`config.mk`:
```
export PLATFORM = asap7
export DESIGN_NAME = mcp3201_emu_flat
export DESIGN_NICKNAME = d
export VERILOG_FILES = /design/src/rtl/senseye_spi_pkg.sv /design/src/rtl/mcp3201_emu_if.sv /design/src/rtl/sync_edge.sv /design/src/rtl/mcp3201_emu.sv /design/src/flat_wrapper.sv
export SDC_FILE = /design/constraint.sdc
export NUM_CORES = 1
export LEC_CHECK = 0
export ABC_AREA = 0
export BUFFER_PORTS_ARGS = -buffer_cell BUFx3_ASAP7_75t_R
export CAP_MARGIN = 10
export CELL_PAD_IN_SITES_DETAIL_PLACEMENT = 1
export CELL_PAD_IN_SITES_GLOBAL_PLACEMENT = 2
export CORE_MARGIN = 1.2
export CORE_UTILIZATION = 37
export CORNER = TC
export DETAILED_ROUTE_END_ITERATION = 7
export PLACE_DENSITY = 0.73
export SETUP_SLACK_MARGIN = 10.0
export SLEW_MARGIN = 20
export SYNTH_ARGS = -nofsm -noshare
export SYNTH_HDL_FRONTEND = slang
export SYNTH_SLANG_ARGS = --single-unit
export TNS_END_PERCENT = 50
```
`constraint.sdc`:
```
# times in ps, capacitances in fF
create_clock -name clk -period 380 [get_ports clk]
set_input_delay 38 -clock clk [delete_from_list [all_inputs] [get_ports clk]]
set_output_delay 38 -clock clk [all_outputs]
set_load 3 [all_outputs]
```
`src/rtl/senseye_spi_pkg.sv`:
```
// Shared SPI constants, state encoding and the MCP3201 bit-framing helper.
package senseye_spi_pkg;

  localparam int MCP3201_BITS = 12;
  localparam int NULL_FALL    = 2;
  localparam int MSB_END_FALL = 14;
  localparam int LSB_END_FALL = 25;
  localparam int NF_W         = 5;

  typedef logic [NF_W-1:0]         nf_t;
  typedef logic [MCP3201_BITS-1:0] sample_t;

  localparam logic [0:0] ST_IDLE  = 1'b0;
  localparam logic [0:0] ST_FRAME = 1'b1;

  // Returns {miso_oe, miso} for the given count of SPICLK falling edges.
  function automatic logic [1:0] mcp_bit(input nf_t nf, input sample_t sh, input logic tail);
    logic [1:0] r;
    logic [3:0] idx;
    r   = 2'b00;
    idx = 4'd0;
    if (nf < nf_t'(NULL_FALL)) begin
      r = 2'b00;
    end else if (nf == nf_t'(NULL_FALL)) begin
      r = 2'b10;
    end else if (nf <= nf_t'(MSB_END_FALL)) begin
      idx = 4'(nf_t'(MSB_END_FALL) - nf);
      r   = {1'b1, sh[idx]};
    end else if (nf <= nf_t'(LSB_END_FALL)) begin
      idx = 4'(nf - nf_t'(MSB_END_FALL));
      r   = {1'b1, tail & sh[idx]};
    end else begin
      r = 2'b10;
    end
    return r;
  endfunction

endpackage

```
`src/rtl/mcp3201_emu_if.sv`:
```
// SPI pin bundle between the capture master and the MCP3201 emulator.
interface mcp3201_emu_if;
  logic spiclk;
  logic csn;
  logic miso;
  logic miso_oe;

  modport master (output spiclk, output csn, input miso, input miso_oe);
  modport slave  (input spiclk, input csn, output miso, output miso_oe);
endinterface

```
`src/rtl/sync_edge.sv`:
```
// Multi-flop synchronizer for an asynchronous pin with registered rise/fall pulses.
module sync_edge #(
  parameter int   STAGES  = 2,
  parameter logic RST_VAL = 1'b0
) (
  input  logic clk,
  input  logic rst_n,
  input  logic din,
  output logic level,
  output logic rise,
  output logic fall
);

  logic [STAGES-1:0] sync_r;
  logic              prev_r;
  logic              rise_r;
  logic              fall_r;

  // Synchronizer chain followed by a one-flop edge detector.
  always_ff @(posedge clk or negedge rst_n) begin
    if (!rst_n) begin
      sync_r <= {STAGES{RST_VAL}};
      prev_r <= RST_VAL;
      rise_r <= 1'b0;
      fall_r <= 1'b0;
    end else begin
      sync_r <= {sync_r[STAGES-2:0], din};
      prev_r <= sync_r[STAGES-1];
      rise_r <= sync_r[STAGES-1] & ~prev_r;
      fall_r <= ~sync_r[STAGES-1] & prev_r;
    end
  end

  assign level = sync_r[STAGES-1];
  assign rise  = rise_r;
  assign fall  = fall_r;

endmodule

```
`src/rtl/mcp3201_emu.sv`:
```
// SPI responder that serves a host-supplied 12-bit sample with MCP3201 framing.
module mcp3201_emu
  import senseye_spi_pkg::*;
#(
  parameter int SYNC_STAGES = 2,
  parameter bit LSB_TAIL    = 1'b1
) (
  input  logic                    clk,
  input  logic                    resetn,
  mcp3201_emu_if.slave            spi,
  input  logic [MCP3201_BITS-1:0] sample_data,
  input  logic                    sample_valid,
  output logic                    loaded,
  output logic                    frame_done,
  output logic                    frame_abort
);

  logic sck_fall_s, sck_rise_unused_s, sck_lvl_unused_s;
  logic csn_fall_s, csn_rise_s, csn_lvl_s;

  sync_edge #(.STAGES(SYNC_STAGES), .RST_VAL(1'b0)) u_sck (
    .clk(clk), .rst_n(resetn), .din(spi.spiclk),
    .level(sck_lvl_unused_s), .rise(sck_rise_unused_s), .fall(sck_fall_s)
  );

  sync_edge #(.STAGES(SYNC_STAGES), .RST_VAL(1'b1)) u_csn (
    .clk(clk), .rst_n(resetn), .din(spi.csn),
    .level(csn_lvl_s), .rise(csn_rise_s), .fall(csn_fall_s)
  );

  logic [SYNC_STAGES:0] flush_r;
  logic                 armed_r;
  logic [0:0]           state_r, state_s;
  sample_t              hold_r, sh_r, sh_s;
  nf_t                  nf_r, nf_s;
  logic                 miso_r, oe_r, loaded_r, done_r, abort_r;
  logic                 loaded_s, done_s, abort_s;
  logic [1:0]           out_s;

  // Frame sequencing; CSN rise takes priority over a coincident SPICLK fall.
  always_comb begin
    state_s  = state_r;
    sh_s     = sh_r;
    nf_s     = nf_r;
    loaded_s = 1'b0;
    done_s   = 1'b0;
    abort_s  = 1'b0;
    case (state_r)
      ST_IDLE: begin
        if (csn_fall_s && armed_r) begin
          state_s  = ST_FRAME;
          sh_s     = hold_r;
          nf_s     = 5'd0;
          loaded_s = 1'b1;
        end else begin
          state_s = ST_IDLE;
        end
      end
      ST_FRAME: begin
        if (csn_rise_s) begin
          state_s = ST_IDLE;
          done_s  = (nf_r >= nf_t'(MSB_END_FALL));
          abort_s = (nf_r <  nf_t'(MSB_END_FALL));
        end else if (sck_fall_s && (nf_r != 5'd31)) begin
          nf_s = nf_r + 5'd1;
        end else begin
          nf_s = nf_r;
        end
      end
      default: begin
        state_s = ST_IDLE;
      end
    endcase
    if (state_s == ST_FRAME) begin
      out_s = mcp_bit(nf_s, sh_s, LSB_TAIL);
    end else begin
      out_s = 2'b00;
    end
  end

  // A CSN fall is only honoured after CSN has been seen high since reset,
  // so a frame already in progress at reset release is ignored.
  always_ff @(posedge clk or negedge resetn) begin
    if (!resetn) begin
      flush_r <= '0;
      armed_r <= 1'b0;
    end else begin
      flush_r <= {flush_r[SYNC_STAGES-1:0], 1'b1};
      armed_r <= armed_r | (flush_r[SYNC_STAGES] & csn_lvl_s);
    end
  end

  // State, holding/shift registers and registered outputs.
  always_ff @(posedge clk or negedge resetn) begin
    if (!resetn) begin
      state_r  <= ST_IDLE;
      hold_r   <= '0;
      sh_r     <= '0;
      nf_r     <= '0;
      miso_r   <= 1'b0;
      oe_r     <= 1'b0;
      loaded_r <= 1'b0;
      done_r   <= 1'b0;
      abort_r  <= 1'b0;
    end else begin
      state_r  <= state_s;
      if (sample_valid) begin
        hold_r <= sample_data;
      end
      sh_r     <= sh_s;
      nf_r     <= nf_s;
      oe_r     <= out_s[1];
      miso_r   <= out_s[0];
      loaded_r <= loaded_s;
      done_r   <= done_s;
      abort_r  <= abort_s;
    end
  end

  assign spi.miso    = miso_r;
  assign spi.miso_oe = oe_r;
  assign loaded      = loaded_r;
  assign frame_done  = done_r;
  assign frame_abort = abort_r;

endmodule

```
`src/flat_wrapper.sv`:
```
// flat-port wrapper written by rule: the top's interface ports become plain ports
module mcp3201_emu_flat import senseye_spi_pkg::*;
#(
  parameter int SYNC_STAGES = 2,
  parameter bit LSB_TAIL    = 1'b1
)
  (clk, resetn, sample_data, sample_valid, loaded, frame_done, frame_abort, spi_spiclk, spi_csn, spi_miso, spi_miso_oe);
  mcp3201_emu_if spi_i ();
  input  logic clk;
  input  logic resetn;
  input  logic [MCP3201_BITS-1:0] sample_data;
  input  logic sample_valid;
  output logic loaded;
  output logic frame_done;
  output logic frame_abort;
  input wire logic [$bits(spi_i.spiclk)-1:0] spi_spiclk;
  input wire logic [$bits(spi_i.csn)-1:0] spi_csn;
  output wire logic [$bits(spi_i.miso)-1:0] spi_miso;
  output wire logic [$bits(spi_i.miso_oe)-1:0] spi_miso_oe;
  assign spi_i.spiclk = spi_spiclk;
  assign spi_i.csn = spi_csn;
  assign spi_miso = spi_i.miso;
  assign spi_miso_oe = spi_i.miso_oe;
  mcp3201_emu #(.SYNC_STAGES(SYNC_STAGES), .LSB_TAIL(LSB_TAIL)) u_core (.clk(clk), .resetn(resetn), .spi(spi_i), .sample_data(sample_data), .sample_valid(sample_valid), .loaded(loaded), .frame_done(frame_done), .frame_abort(frame_abort));
endmodule
```
Word-level counts from Yosys, hierarchy flattened --
Cells that the tools add are included.
Cells by class: add/sub/neg operators 3, magnitude comparators 7, eq/ne operators 2, multiplexer cells 23, bitwise operators 9, reductions and logical operators 2
Operators with widths (number):
- 12-bit two-way mux | 2
- 5-bit two-way mux | 3
- 4-bit by 5-bit < comparator with 1-bit output (second input constant) | 2
- 1-bit two-way mux | 10
- 5-bit one-hot mux with 2 select lines | 1
- 1-bit binary-select mux with 4-bit select | 2
- 2-bit two-way mux | 4
- 5-bit by 1-bit adder with 5-bit output (second input constant) | 1
- 5-bit by 2-bit == test with 1-bit output (second input constant) | 1
- 5-bit by 4-bit >= comparator with 1-bit output (second input constant) | 1
- 5-bit by 4-bit less-or-equal comparator with 1-bit output (second input constant) | 1
- 5-bit less-or-equal comparator (second input constant) | 1
- 5-bit by 2-bit < comparator with 1-bit output (second input constant) | 1
- 5-bit by 4-bit < comparator with 1-bit output (second input constant) | 1
- 5-bit inequality test (second input constant) | 1
- 1-bit AND | 4
- 1-bit inverter | 4
- 4-bit subtractor (first input constant) | 1
- 4-bit subtractor (second input constant) | 1
- 1-bit logical AND | 2
- 1-bit one-hot mux with 2 select lines | 1
- 1-bit OR | 1
Storage, ports and cells: flip-flop bits (word level) 48, bits of input ports 17, output and inout port bits 5, logic and storage cells 64

Depth between registers and ports, before layout --
Gate-level depths: netlist (run 1).
word-level depth 13, gate-level depth with buffers 9, gate-level depth less buffers 8

By module --
From an unflattened synthesis (run 1), not the netlist that was laid out.
Unflattened totals: cells, all modules 229, area total of the unflattened synthesis 35.196 µm²
By module, submodules not included:
- mcp3201_emu | times used 1, cells each 205, area an instance 30.414 µm², sequential area each 14.784 µm²
- sync_edge | times used 2, cells each 12, area an instance 2.391 µm², sequential area each 1.895 µm²

Worst setup path before layout (run 1) --
No wires, ideal clock.
kind flip-flop to flip-flop, start point register u_core.nf_r[1], end point register u_core.miso_r (netlist: u_core.spi.miso), arrival time 355.7 ps, data required time 359.2 ps, path slack 3.5 ps, stages on the path, launching flop included 9, path buffers 1, path through DFFASRHQNx1 OR5x1 AND4x1 BUFx6f OR5x1 OA211x2 OR5x1 NAND3x1 AO32x2
Between the ends: cells in the longest elaborated chain, start to end 13, elaborated cells between the ends (all ways) 22
RTL lines:
- start, declared | line mcp3201_emu.sv:35 | nf_t nf_r, nf_s;
- start signal, assigned | line mcp3201_emu.sv:111 | nf_r <= nf_s;
- parallel branches: the longest is 4 deep, another holds 5-bit by 1-bit adder with 5-bit output
- 5-bit one-hot mux with 2 select lines * | line mcp3201_emu.sv:48 | case (state_r)
- 4-bit subtractor | line senseye_spi_pkg.sv:30 | idx = 4'(nf - nf_t'(MSB_END_FALL));
- 1-bit binary-select mux with 4-bit select | line senseye_spi_pkg.sv:31 | r = {1'b1, tail & sh[idx]};
- 1-bit two-way mux (implied by the code) | line senseye_spi_pkg.sv:31
- 1-bit two-way mux | line senseye_spi_pkg.sv:29 | end else if (nf <= nf_t'(LSB_END_FALL)) begin
- 2-bit two-way mux | line senseye_spi_pkg.sv:26 | end else if (nf <= nf_t'(MSB_END_FALL)) begin
- 2-bit two-way mux | line senseye_spi_pkg.sv:24 | end else if (nf == nf_t'(NULL_FALL)) begin
- 2-bit two-way mux * | line senseye_spi_pkg.sv:22 | if (nf < nf_t'(NULL_FALL)) begin
- 2-bit two-way mux * | line mcp3201_emu.sv:74 | if (state_s == ST_FRAME) begin
- named net u_core.out_s[0] | line mcp3201_emu.sv:38 | logic [1:0] out_s;
- end signal, assigned | line mcp3201_emu.sv:113 | miso_r <= out_s[0];
- end, declared | line mcp3201_emu.sv:36 | logic miso_r, oe_r, loaded_r, done_r, abort_r;
Mark *: on every way through the listed nets, which the timed path passes. The select of a mux whose other input is x is not followed. A chain may end at the register's enable or synchronous reset.

Worst setup path in the final report (run 1) --
start point register u_core.state_r, end point register u_core.miso_r (netlist: u_core.spi.miso)
Between the ends: cells in the longest elaborated chain, start to end 10, elaborated cells between the ends (all ways) 19
RTL lines:
- start, declared | line mcp3201_emu.sv:33 | logic [0:0] state_r, state_s;
- start signal, assigned | line mcp3201_emu.sv:106 | state_r <= state_s;
- 1-bit inverter
- 5-bit one-hot mux with 2 select lines | line mcp3201_emu.sv:48
- 4-bit subtractor | line senseye_spi_pkg.sv:30
- 1-bit binary-select mux with 4-bit select | line senseye_spi_pkg.sv:31
- 1-bit two-way mux (implied by the code) | line senseye_spi_pkg.sv:31
- 1-bit two-way mux | line senseye_spi_pkg.sv:29
- 2-bit two-way mux | line senseye_spi_pkg.sv:26
- 2-bit two-way mux | line senseye_spi_pkg.sv:24
- 2-bit two-way mux | line senseye_spi_pkg.sv:22
- 2-bit two-way mux * | line mcp3201_emu.sv:74
- named net u_core.out_s[0] | line mcp3201_emu.sv:38
Mark *: on every way through the listed nets, which the timed path passes. The rest lies on a longest branch. The select of a mux whose other input is x is not followed.

==> results.py, run 1 <==
metrics = {
    "logic_synthesis": {
        "ys_seq_area_share_pct": 51.34,
        "yosysWarnings": 1,
        "synth-seq-cells": 48,
        "synth.distinct_cells": 36,
        "synthTopCellsByCount": "DFFASRHQNx1, INVx1, AO21x1, NOR2x1, AND4x1",
        "synthAdderAreaFrac_pct": 0,
        "syn-cell-area_um2": 35.44,
        "avgSynthCellArea_um2": 0.1534,
        "ys_top_cells_by_area": "DFFASRHQNx1, AO21x1, NOR2x1",
        "yosysMostFrequentCell": "DFFASRHQNx1",
        "synth-xor-area-share_pct": 0.9050,
        "synthArstFlopShare_pct": 100.0,
        "yosysTopAreaCell": "DFFASRHQNx1",
        "yosys.area_share.simple_pct": 22.17,
        "synth_comb_area_leader": "simple AND/OR/NAND/NOR gates",
        "netlist_instances": 231,
        "synth_compound_area_share_pct": 18.92,
        "synth.top_cell.area_share_pct": 51.34,
        "synthFlopType": "DFFASRHQNx1",
    },
    "global_routing": {
        "gr-usage-all-layers_pct": 6.065,
        "grt_pass1_wl_mm": 1.185,
        "grt_overflow_total": 0,
        "grt_max_degree": 49,
        "grt_pass1_vias": 2396,
    },
    "timing": {
        "relSlewSlack_pct": 52.79,
        "worst_clock_skew_ps": 6.519,
        "rsz0062_at_grt": "no",
        "setup_viol": 0,
        "clock.fmax_mhz": 2751,
        "fin_ws_ps": 16.56,
        "min_period_ps": 363.4,
        "tns_ps": 0,
        "fin_crit_sh_pct": 95.64,
        "slew_viol_final": 0,
        "hold_violations": 0,
        "worst_pin_slew_ps": 151.1,
    },
    "critical_path": {
        "startpoint_type": "register",
        "cpPeakStageDelay_ps": 78,
        "cp_cell_sequence": "BUFx6f, OA31x2, OR5x1, OA211x2, OR5x1, NAND3x1, AO32x2",
        "cp.arrival_ps": 405,
        "critPathMaxFanout": 21,
        "path_common_cell": "OR5x1",
        "worstSetupEndpointType": "register",
        "cp_slowest_cell": "DFFASRHQNx1",
        "critPathTopFamily": "simple AND/OR/NAND/NOR gates",
        "path_buf_inv": 1,
        "worstPathRequired_ps": 421,
        "path_class": "reg2reg",
    },
    "worst_hold_path": {
        "hold_class": "in2reg",
    },
    "placed_design": {
        "portBuffers": 21,
        "place_ws_ps": 3.461,
        "placed_area_um2": 42.17,
        "place_hpwl_um": 517.6,
        "finalWeightedCongestion": 0.5885,
    },
    "clock_network": {
        "cts_made_buffers": 5,
        "cts.htree.levels": 2,
        "path_clk_slew_ps": 47,
        "root_buffer": "BUFx2",
        "clkSinkCount": 48,
        "tritoncts": "built",
        "cts_buffer_depth": 2,
        "clk_latency_ps": 58,
    },
    "route": {
        "firstDrtPassIters": 4,
        "top_layer": "M5",
        "vias_per_cell": 6.301,
        "vias": 2571,
        "wl_m3_um": 366,
        "avgRoutedWirePerCell_um": 1.814,
        "drcViolationCount": 0,
        "wl_m2_um": 295,
        "antenna_left": 0,
        "first_iter_violations": 89,
        "dr_wl_m4_um": 57,
        "wl_um": 740,
    },
    "die": {
        "die_x_um": 12.19,
        "num_rows": 35,
        "core_region_area_um2": 91.85,
        "die_y_um": 12.19,
        "io_pins": 22,
        "initial_core_util_pct": 38.59,
        "dieArea_um2": 148.5,
    },
    "cells_and_area": {
        "nets": 354,
        "fillCellCount": 625,
        "fin_util_pct": 49.00,
        "final_area_um2": 45.01,
        "drive_above_1_share_pct": 32.84,
        "diodes": 0,
        "area_growth_pct": 26.98,
    },
    "power_and_ir_drop": {
        "p_leak_nw": 30.21,
        "ir_drop_v": 0.002825,
        "p_per_area_mw_per_mm2": 9535,
        "combPwrFrac_pct": 45.5,
        "cellInternalPower_mw": 0.2705,
        "pwr-share-seq_pct": 36.7,
        "swShare_pct": 36.95,
        "p_clk_share_pct": 17.8,
        "total_power_mw": 0.4292,
        "p_switching_mw": 0.1586,
    },
    "status": {
        "status": "completed",
    },
    "flow_run": {
        "maxCapViolations": 0,
    },
}
## logic make-up (layout without fill, tap and decap cells)
kind of cell / Yosys count / in the layout
compound gates: 58 / 58
xor+xnor: 2 / 2
buf+inv: 43 / 101
flops: 48 / 48
other cells: 1 / 49
simple gates: 79 / 80
## stage by stage
stage	hold slack, ps	std cells
after floorplan	11.33	279
after global placement	42.03	376
after detailed placement	42.08	376
after CTS	2.213	401
after global routing	0.2678	408
final	4.543	408
## layer usage
layer	GRT usage, %	vias up
M1	-	983
M2	14.94	1457
M3	11.64	117
M4	1.597	14
M5	1.481	0
M6	0	0
M7	0	-
## layout by cell type (no fill, tap or decap), drive strengths merged, types with 2 or more instances in the layout
cell type / instances
INV: 33
AND5: 2
AO21: 20
AND4: 17
OR3: 5
OAI21: 6
OR5: 10
BUF: 68
OR4: 5
DFFASRHQN: 48
AND2: 3
OR2: 6
NAND3: 3
OA21: 12
AO32: 3
NOR2: 20
TIEHI: 49
OA31: 2
NAND2: 7
OA211: 6
## final timing paths
kind	cells past startpoint	slack, ps	end	start
min in group asynchronous	2	9	u_core.u_sck.sync_r[0]	resetn
max	7	17	u_core.spi.miso	u_core.state_r
max in group asynchronous	2	302	u_core.u_csn.prev_r	resetn
min reg2reg	1	43	u_core.armed_r	u_core.flush_r[2]
max reg2reg	7	17	u_core.spi.miso	u_core.state_r
min	3	5	u_core.u_csn.sync_r[0]	spi_csn
## timing repair
action / 4_1_cts / 5_1_grt
resized for setup: 2 / 4
setup buffers: 0 / 6
hold endpoints to repair: 37 / 0
hold buffers: 17 / 0
endpoints found under the setup margin: 1 / 1
cloned: 0 / 1
pin swaps: 0 / 4
## cell type report
type                            instances  area (µm²)  share of cell area [%]
Clock buffer                            6      0.5395                   1.199
Clock inverter                          2      0.1750                  0.3887
Inverter                               31       1.400                   3.110
Multi-Input combinational cell        140       15.16                   33.69
Sequential cell                        48       18.20                   40.43
Tap cell                               70       2.041                   4.535
Tie cell                               49       2.143                   4.762
Timing Repair Buffer                   62       5.351                   11.89
## tightest hold or removal path, stage by stage
cell	delay, ps
BUFx2	15
BUFx3	16
BUFx2	17
## power by group through the flow
stage               clock [mW]  combinational, mW  sequential [mW]
global placement             0              0.182            0.162
global route            0.0824              0.205            0.159
finish                  0.0763              0.195            0.158
floorplan                    0              0.138            0.164
detailed placement           0              0.183            0.162
CTS                     0.0780              0.188            0.158
## state kept, by name (all words and copies together), names as in the netlist, 2 cells and up
| signal | flops |
|---|---|
| u_core.flush_r | 3 |
| u_core.hold_r | 12 |
| u_core.nf_r | 5 |
| u_core.sh_r | 12 |
| u_core.u_csn.sync_r | 2 |
| u_core.u_sck.sync_r | 2 |
(Power assumes the default switching activity.)
==> run 2, diff against run 1 <==
--- a/config.mk
+++ b/config.mk
@@ -11,10 +11,10 @@
 export CELL_PAD_IN_SITES_DETAIL_PLACEMENT = 1
 export CELL_PAD_IN_SITES_GLOBAL_PLACEMENT = 2
 export CORE_MARGIN = 1.2
-export CORE_UTILIZATION = 37
+export CORE_UTILIZATION = 42
 export CORNER = TC
 export DETAILED_ROUTE_END_ITERATION = 7
-export PLACE_DENSITY = 0.73
+export PLACE_DENSITY = 0.79
 export SETUP_SLACK_MARGIN = 10.0
 export SLEW_MARGIN = 20
 export SYNTH_ARGS = -nofsm -noshare
==> constraint.sdc (replaced) <==
# times in ps, capacitances in fF
create_clock -name clk -period 338 [get_ports clk]
set_input_delay 33.8 -clock clk [delete_from_list [all_inputs] [get_ports clk]]
set_output_delay 33.8 -clock clk [all_outputs]
set_load 3 [all_outputs]
==> run 2 against run 1 <==
The run now ends with negative setup slack unresolved. Routed wire length grew 11%. Power grew 19%. Hold slack lost 0.78 ps. Critical endpoint unchanged. Largest power group unchanged.
==> results.py, run 2 (synthesis gave the netlist of run 1 again) <==
metrics = {
    "status": {
        "status": "finished with violations",
        "violations": "negative setup slack",
    },
    "power_and_ir_drop": {
        "total_power_mw": 0.5110,
        "p_per_area_mw_per_mm2": 10440,
        "pwr-share-seq_pct": 35.0,
        "combPwrFrac_pct": 48.7,
        "swShare_pct": 37.76,
        "ir_drop_v": 0.002417,
        "p_switching_mw": 0.1930,
        "p_clk_share_pct": 16.3,
        "p_leak_nw": 36.17,
        "cellInternalPower_mw": 0.3180,
    },
    "clock_network": {
        "root_buffer": "BUFx2",
        "tritoncts": "built",
        "clkSinkCount": 48,
        "cts.htree.levels": 2,
        "clk_latency_ps": 61,
        "path_clk_slew_ps": 50,
        "cts_buffer_depth": 2,
        "cts_made_buffers": 5,
    },
    "timing": {
        "clock.fmax_mhz": 2772,
        "hold_violations": 0,
        "worst_clock_skew_ps": 7.311,
        "rsz0062_at_grt": "yes",
        "relSlewSlack_pct": 44.64,
        "fin_ws_ps": -22.69,
        "tns_ps": -22.69,
        "min_period_ps": 360.7,
        "setup_viol": 1,
        "worst_pin_slew_ps": 177.1,
        "fin_crit_sh_pct": 106.7,
        "slew_viol_final": 0,
    },
    "critical_path": {
        "critPathMaxFanout": 5,
        "cp_slowest_cell": "DFFASRHQNx1",
        "path_common_cell": "OR5x1",
        "worstSetupEndpointType": "register",
        "cpPeakStageDelay_ps": 79,
        "cp_cell_sequence": "OR5x1, AND4x2, OR5x1, OA211x2, OR5x1, NAND3x1, AO32x2",
        "path_class": "reg2reg",
        "worstPathRequired_ps": 382,
        "cp.arrival_ps": 404,
        "startpoint_type": "register",
    },
    "placed_design": {
        "placed_area_um2": 44.38,
        "place_hpwl_um": 568.4,
        "finalWeightedCongestion": 0.6045,
        "portBuffers": 21,
    },
    "route": {
        "drcViolationCount": 0,
        "wl_um": 824,
        "vias_per_cell": 6.403,
        "first_iter_violations": 83,
        "antenna_left": 0,
        "wl_m2_um": 309,
        "vias": 2862,
        "dr_wl_m4_um": 69,
        "avgRoutedWirePerCell_um": 1.843,
        "wl_m3_um": 425,
        "firstDrtPassIters": 4,
    },
    "cells_and_area": {
        "diodes": 0,
        "drive_above_1_share_pct": 40.42,
        "final_common_cell": "BUFx3",
        "final_area_um2": 48.96,
        "reg.largest.list": "u_core.hold_r (12), u_core.sh_r (12), u_core.nf_r (5)",
        "final_cell_mix": "BUFx3, TIEHIx1, DFFASRHQNx1",
        "area_growth_pct": 38.13,
        "fin_util_pct": 60.21,
        "nets": 397,
    },
    "global_routing": {
        "grtUsagem4_pct": 1.775,
        "m3_usage_pct": 15.47,
        "grt_overflow_total": 0,
        "grt_max_degree": 49,
        "gr-usage-all-layers_pct": 7.366,
        "grt_pass1_vias": 2655,
        "grt_pass1_wl_mm": 1.299,
        "busiest_layer": "M2",
        "gr-usage-m2_pct": 17.01,
    },
    "die": {
        "die_x_um": 11.59,
        "num_rows": 33,
        "core_region_area_um2": 81.31,
        "dieArea_um2": 134.2,
        "initial_core_util_pct": 43.59,
        "io_pins": 22,
        "die_y_um": 11.59,
    },
    "worst_hold_path": {
        "hold_class": "in2reg",
    },
    "flow_run": {
        "maxCapViolations": 0,
    },
}
==> run 2: worst max-delay path: cells and delay by family (launching register included) <==
kind / cells / cell delay [ps]
AND/OR/NAND/NOR: 5 / 194
flip-flops: 1 / 79
AO/OA/AOI/OAI: 2 / 70
==> run 2: final cells by class <==
type | instances | area (µm²)
clock buffer | 5 | 0.3645
clock inverter | 3 | 0.5249
fill | 622 | 32.35
inverter | 31 | 1.400
multi-input combinational | 141 | 15.47
sequential | 48 | 18.20
tap | 66 | 1.925
tie | 49 | 2.143
timing repair buffer | 104 | 8.938
==> run 2: power by group through the flow <==
stage          sequential [mW]  clock (mW)  combinational, mW
2_1_floorplan            0.185           0              0.155
3_3_place_gp             0.183           0              0.223
3_5_place_dp             0.184           0              0.224
4_1_cts                  0.179      0.0841              0.237
5_1_grt                  0.180      0.0888              0.259
6_report                 0.179      0.0835              0.249
==> run 2: final timing paths <==
check	startpoint	cells after the start	slack [ps]	endpoint
max in group asynchronous	resetn	3	238	u_core.u_csn.sync_r[1]
min	sample_valid	2	4	u_core.hold_r[7]
max reg2reg	u_core.nf_r[0]	7	-23	u_core.spi.miso
min reg2reg	u_core.flush_r[1]	1	45	u_core.flush_r[2]
max	u_core.nf_r[0]	7	-23	u_core.spi.miso
min in group asynchronous	resetn	3	11	u_core.sh_r[3]
==> run 2: metal layers <==
layer | up-vias | share of wire [%]
M1 | 1072 | -
M2 | 1607 | 38
M3 | 165 | 52
M4 | 18 | 8.4
M5 | 0 | 2.3
M6 | 0 | 0
M7 | - | 0
==> run 2: metrics by stage <==
stage	setup slack (ps)	cells	hold WS, ps
final	-22.69	447	3.763
after global routing	-29.06	447	0.6948
after CTS	-22.41	438	0.5340
after detailed placement	-38.64	398	38.01
after global placement	-32.13	398	37.83
after floorplan	-34.97	279	7.132
==> run 2: repair_timing <==
action | in CTS | in global routing
setup endpoints to repair | 2 | 1
setup buffers | 1 | 7
hold buffers | 30 | 1
pin swaps | 10 | 4
endpoints found under the hold margin | 59 | 1
gates resized for setup | 10 | 2
cloned | 1 | 1
==> run 3, diff against run 2 <==
--- a/config.mk
+++ b/config.mk
@@ -15,7 +15,7 @@
 export CORNER = TC
 export DETAILED_ROUTE_END_ITERATION = 7
 export PLACE_DENSITY = 0.79
-export SETUP_SLACK_MARGIN = 10.0
+export SETUP_SLACK_MARGIN = 30.0
 export SLEW_MARGIN = 20
 export SYNTH_ARGS = -nofsm -noshare
 export SYNTH_HDL_FRONTEND = slang
==> run 3 against run 2 <==
Power rose by 0.14%. Core utilization rose by 0.072 points. Setup slack improved by 2.6 ps. Sequential cell count did not move. Register-to-register slack improved by 3 ps. Clock power fell by 0.5%. The flow still finishes with violations (negative setup slack). Largest power group unchanged. Routed wire length fell by 0.61%. Global-route usage barely moved. Sequential power barely moved. Critical path type unchanged.
==> results.py, run 3 (synthesis gave the netlist of run 1 again) <==
metrics = {
    "critical_path": {
        "path_class": "reg2reg",
        "path_buf_inv": 0,
        "worstSetupEndpointType": "register",
        "cp_cell_sequence": "OR5x1, AND4x2, OR5x1, OA211x2, OR5x1, NAND3x1, AO32x2",
        "critical_path_depth": 7,
        "critPathMaxFanout": 5,
        "reg2reg_setup_slack_ps": -20,
        "worst_r2r_startpoint": "u_core.nf_r[0]",
        "path_common_cell": "OR5x1",
        "crit_start": "u_core.nf_r[0]",
        "startpoint_type": "register",
        "rr_worst_depth": 7,
        "cp_slowest_cell": "DFFASRHQNx1",
        "cpPeakStageDelay_ps": 78,
        "worstReg2RegEnd": "u_core.spi.miso",
        "cp.arrival_ps": 402,
        "critPathTopFamily": "simple AND/OR/NAND/NOR gates",
        "worstPathRequired_ps": 382,
    },
    "timing": {
        "min_period_ps": 358.1,
        "worst_pin_slew_ps": 176.8,
        "hold_ws_ps": 4.024,
        "clock.fmax_mhz": 2792,
        "slew_viol_final": 0,
        "hold_violations": 0,
        "setup_viol": 1,
        "worst_clock_skew_ps": 7.137,
        "relSlewSlack_pct": 44.74,
        "fin_ws_ps": -20.11,
        "rsz0062_at_grt": "yes",
        "fin_crit_sh_pct": 105.9,
    },
    "route": {
        "firstDrtPassIters": 4,
        "drcViolationCount": 0,
        "wl_um": 819,
        "avgRoutedWirePerCell_um": 1.832,
        "antenna_left": 0,
        "vias": 2890,
        "dr_wl_m4_um": 67,
        "wl_m3_um": 420,
        "vias_per_cell": 6.465,
        "top_layer": "M5",
        "wl_m2_um": 310,
        "first_iter_violations": 67,
    },
    "placed_design": {
        "place_hpwl_um": 568.4,
        "finalWeightedCongestion": 0.6045,
        "portBuffers": 21,
        "placed_area_um2": 44.38,
    },
    "power_and_ir_drop": {
        "ir_drop_v": 0.002403,
        "pwr-share-seq_pct": 34.9,
        "combPwrFrac_pct": 48.9,
        "swShare_pct": 37.72,
        "p_clk_share_pct": 16.2,
        "cellInternalPower_mw": 0.3186,
        "p_per_area_mw_per_mm2": 10440,
        "p_leak_nw": 36.24,
        "p_switching_mw": 0.1930,
    },
    "cells_and_area": {
        "area_growth_pct": 38.30,
        "final_cell_mix": "BUFx3, TIEHIx1, DFFASRHQNx1",
        "final_common_cell": "BUFx3",
        "drive_above_1_share_pct": 40.68,
        "reg.largest.list": "u_core.hold_r (12), u_core.sh_r (12), u_core.nf_r (5)",
        "final_area_um2": 49.02,
        "nets": 397,
        "diodes": 0,
    },
    "die": {
        "io_pins": 22,
        "die_y_um": 11.59,
        "core_region_area_um2": 81.31,
        "initial_core_util_pct": 43.59,
        "die_x_um": 11.59,
        "dieArea_um2": 134.2,
        "num_rows": 33,
    },
    "clock_network": {
        "cts.htree.levels": 2,
        "cts_buffer_depth": 2,
        "path_clk_slew_ps": 50,
        "root_buffer": "BUFx2",
        "tritoncts": "built",
        "clkSinkCount": 48,
        "clk_latency_ps": 60,
        "cts_made_buffers": 5,
    },
    "status": {
        "status": "finished with violations",
        "violations": "negative setup slack",
    },
    "worst_hold_path": {
        "hold_class": "in2reg",
        "min_to": "u_core.hold_r[7]",
        "min_path_cells": 2,
        "hold_path_startpoint": "sample_valid",
    },
    "global_routing": {
        "grt_max_degree": 49,
        "grt_overflow_total": 0,
        "gr-usage-all-layers_pct": 7.356,
        "grt_pass1_wl_mm": 1.297,
        "grt_pass1_vias": 2647,
    },
    "flow_run": {
        "maxCapViolations": 0,
    },
}
-- run 3: changes by cell type in the layout (fill, tap and decap cells not counted) --
cell and change:
NAND2x1 -1, NAND2x2 +1
-- run 3: cell type report --
type | instances | area [µm²]
Fill cell | 620 | 32.29
Sequential cell | 48 | 18.20
Multi-Input combinational cell | 141 | 15.53
Timing Repair Buffer | 104 | 8.938
Tie cell | 49 | 2.143
Tap cell | 66 | 1.925
Inverter | 31 | 1.400
Clock inverter | 3 | 0.5249
Clock buffer | 5 | 0.3645
-- run 3: worst max path at each step --
| stage | to | slack, ps |
|---|---|---|
| 2_1_floorplan | u_core.spi.miso | -35 |
| 3_3_place_gp | u_core.spi.miso | -32 |
| 3_5_place_dp | u_core.spi.miso | -39 |
| 4_1_cts | u_core.spi.miso | -22 |
| 5_1_grt | u_core.spi.miso | -28 |
| 6_report | u_core.spi.miso | -20 |
-- run 3: metal layers --
| layer | GRT usage (%) | vias up |
|---|---|---|
| M7 | 0 | - |
| M6 | 0 | 0 |
| M5 | 1.526 | 0 |
| M4 | 1.775 | 20 |
| M3 | 15.42 | 172 |
| M2 | 17.01 | 1626 |
| M1 | - | 1072 |
-- run 3: power groups by stage --
stage                     clock network (mW)  logic [mW]  registers (mW)
after floorplan                            0       0.155           0.185
after global placement                     0       0.223           0.183
after detailed placement                   0       0.224           0.184
after CTS                             0.0841       0.238           0.179
after global routing                  0.0889       0.260           0.180
final                                 0.0831       0.250           0.179
-- run 3: per-stage QoR --
stage / setup TNS (ps) / worst slack (ps) / util (%) / total power [mW] / std cells
6_report: -20.11 / -20.11 / 60.28 / 0.5117 / 447
5_1_grt: -27.62 / -27.62 / 60.28 / 0.5289 / 447
4_1_cts: -22.41 / -22.41 / 59.05 / 0.5011 / 438
3_5_place_dp: -38.64 / -38.64 / 54.58 / 0.4077 / 398
3_3_place_gp: -32.13 / -32.13 / 54.58 / 0.4059 / 398
2_1_floorplan: -34.97 / -34.97 / - / 0.3401 / 279
-- run 3: repair_timing --
item / CTS / global route
hold buffers: 30 / 1
hold endpoints to repair: 59 / 1
pin swaps: 10 / 4
resized for setup: 11 / 2
cloned: 1 / 1
setup endpoints to repair: 2 / 2
setup buffers: 1 / 7
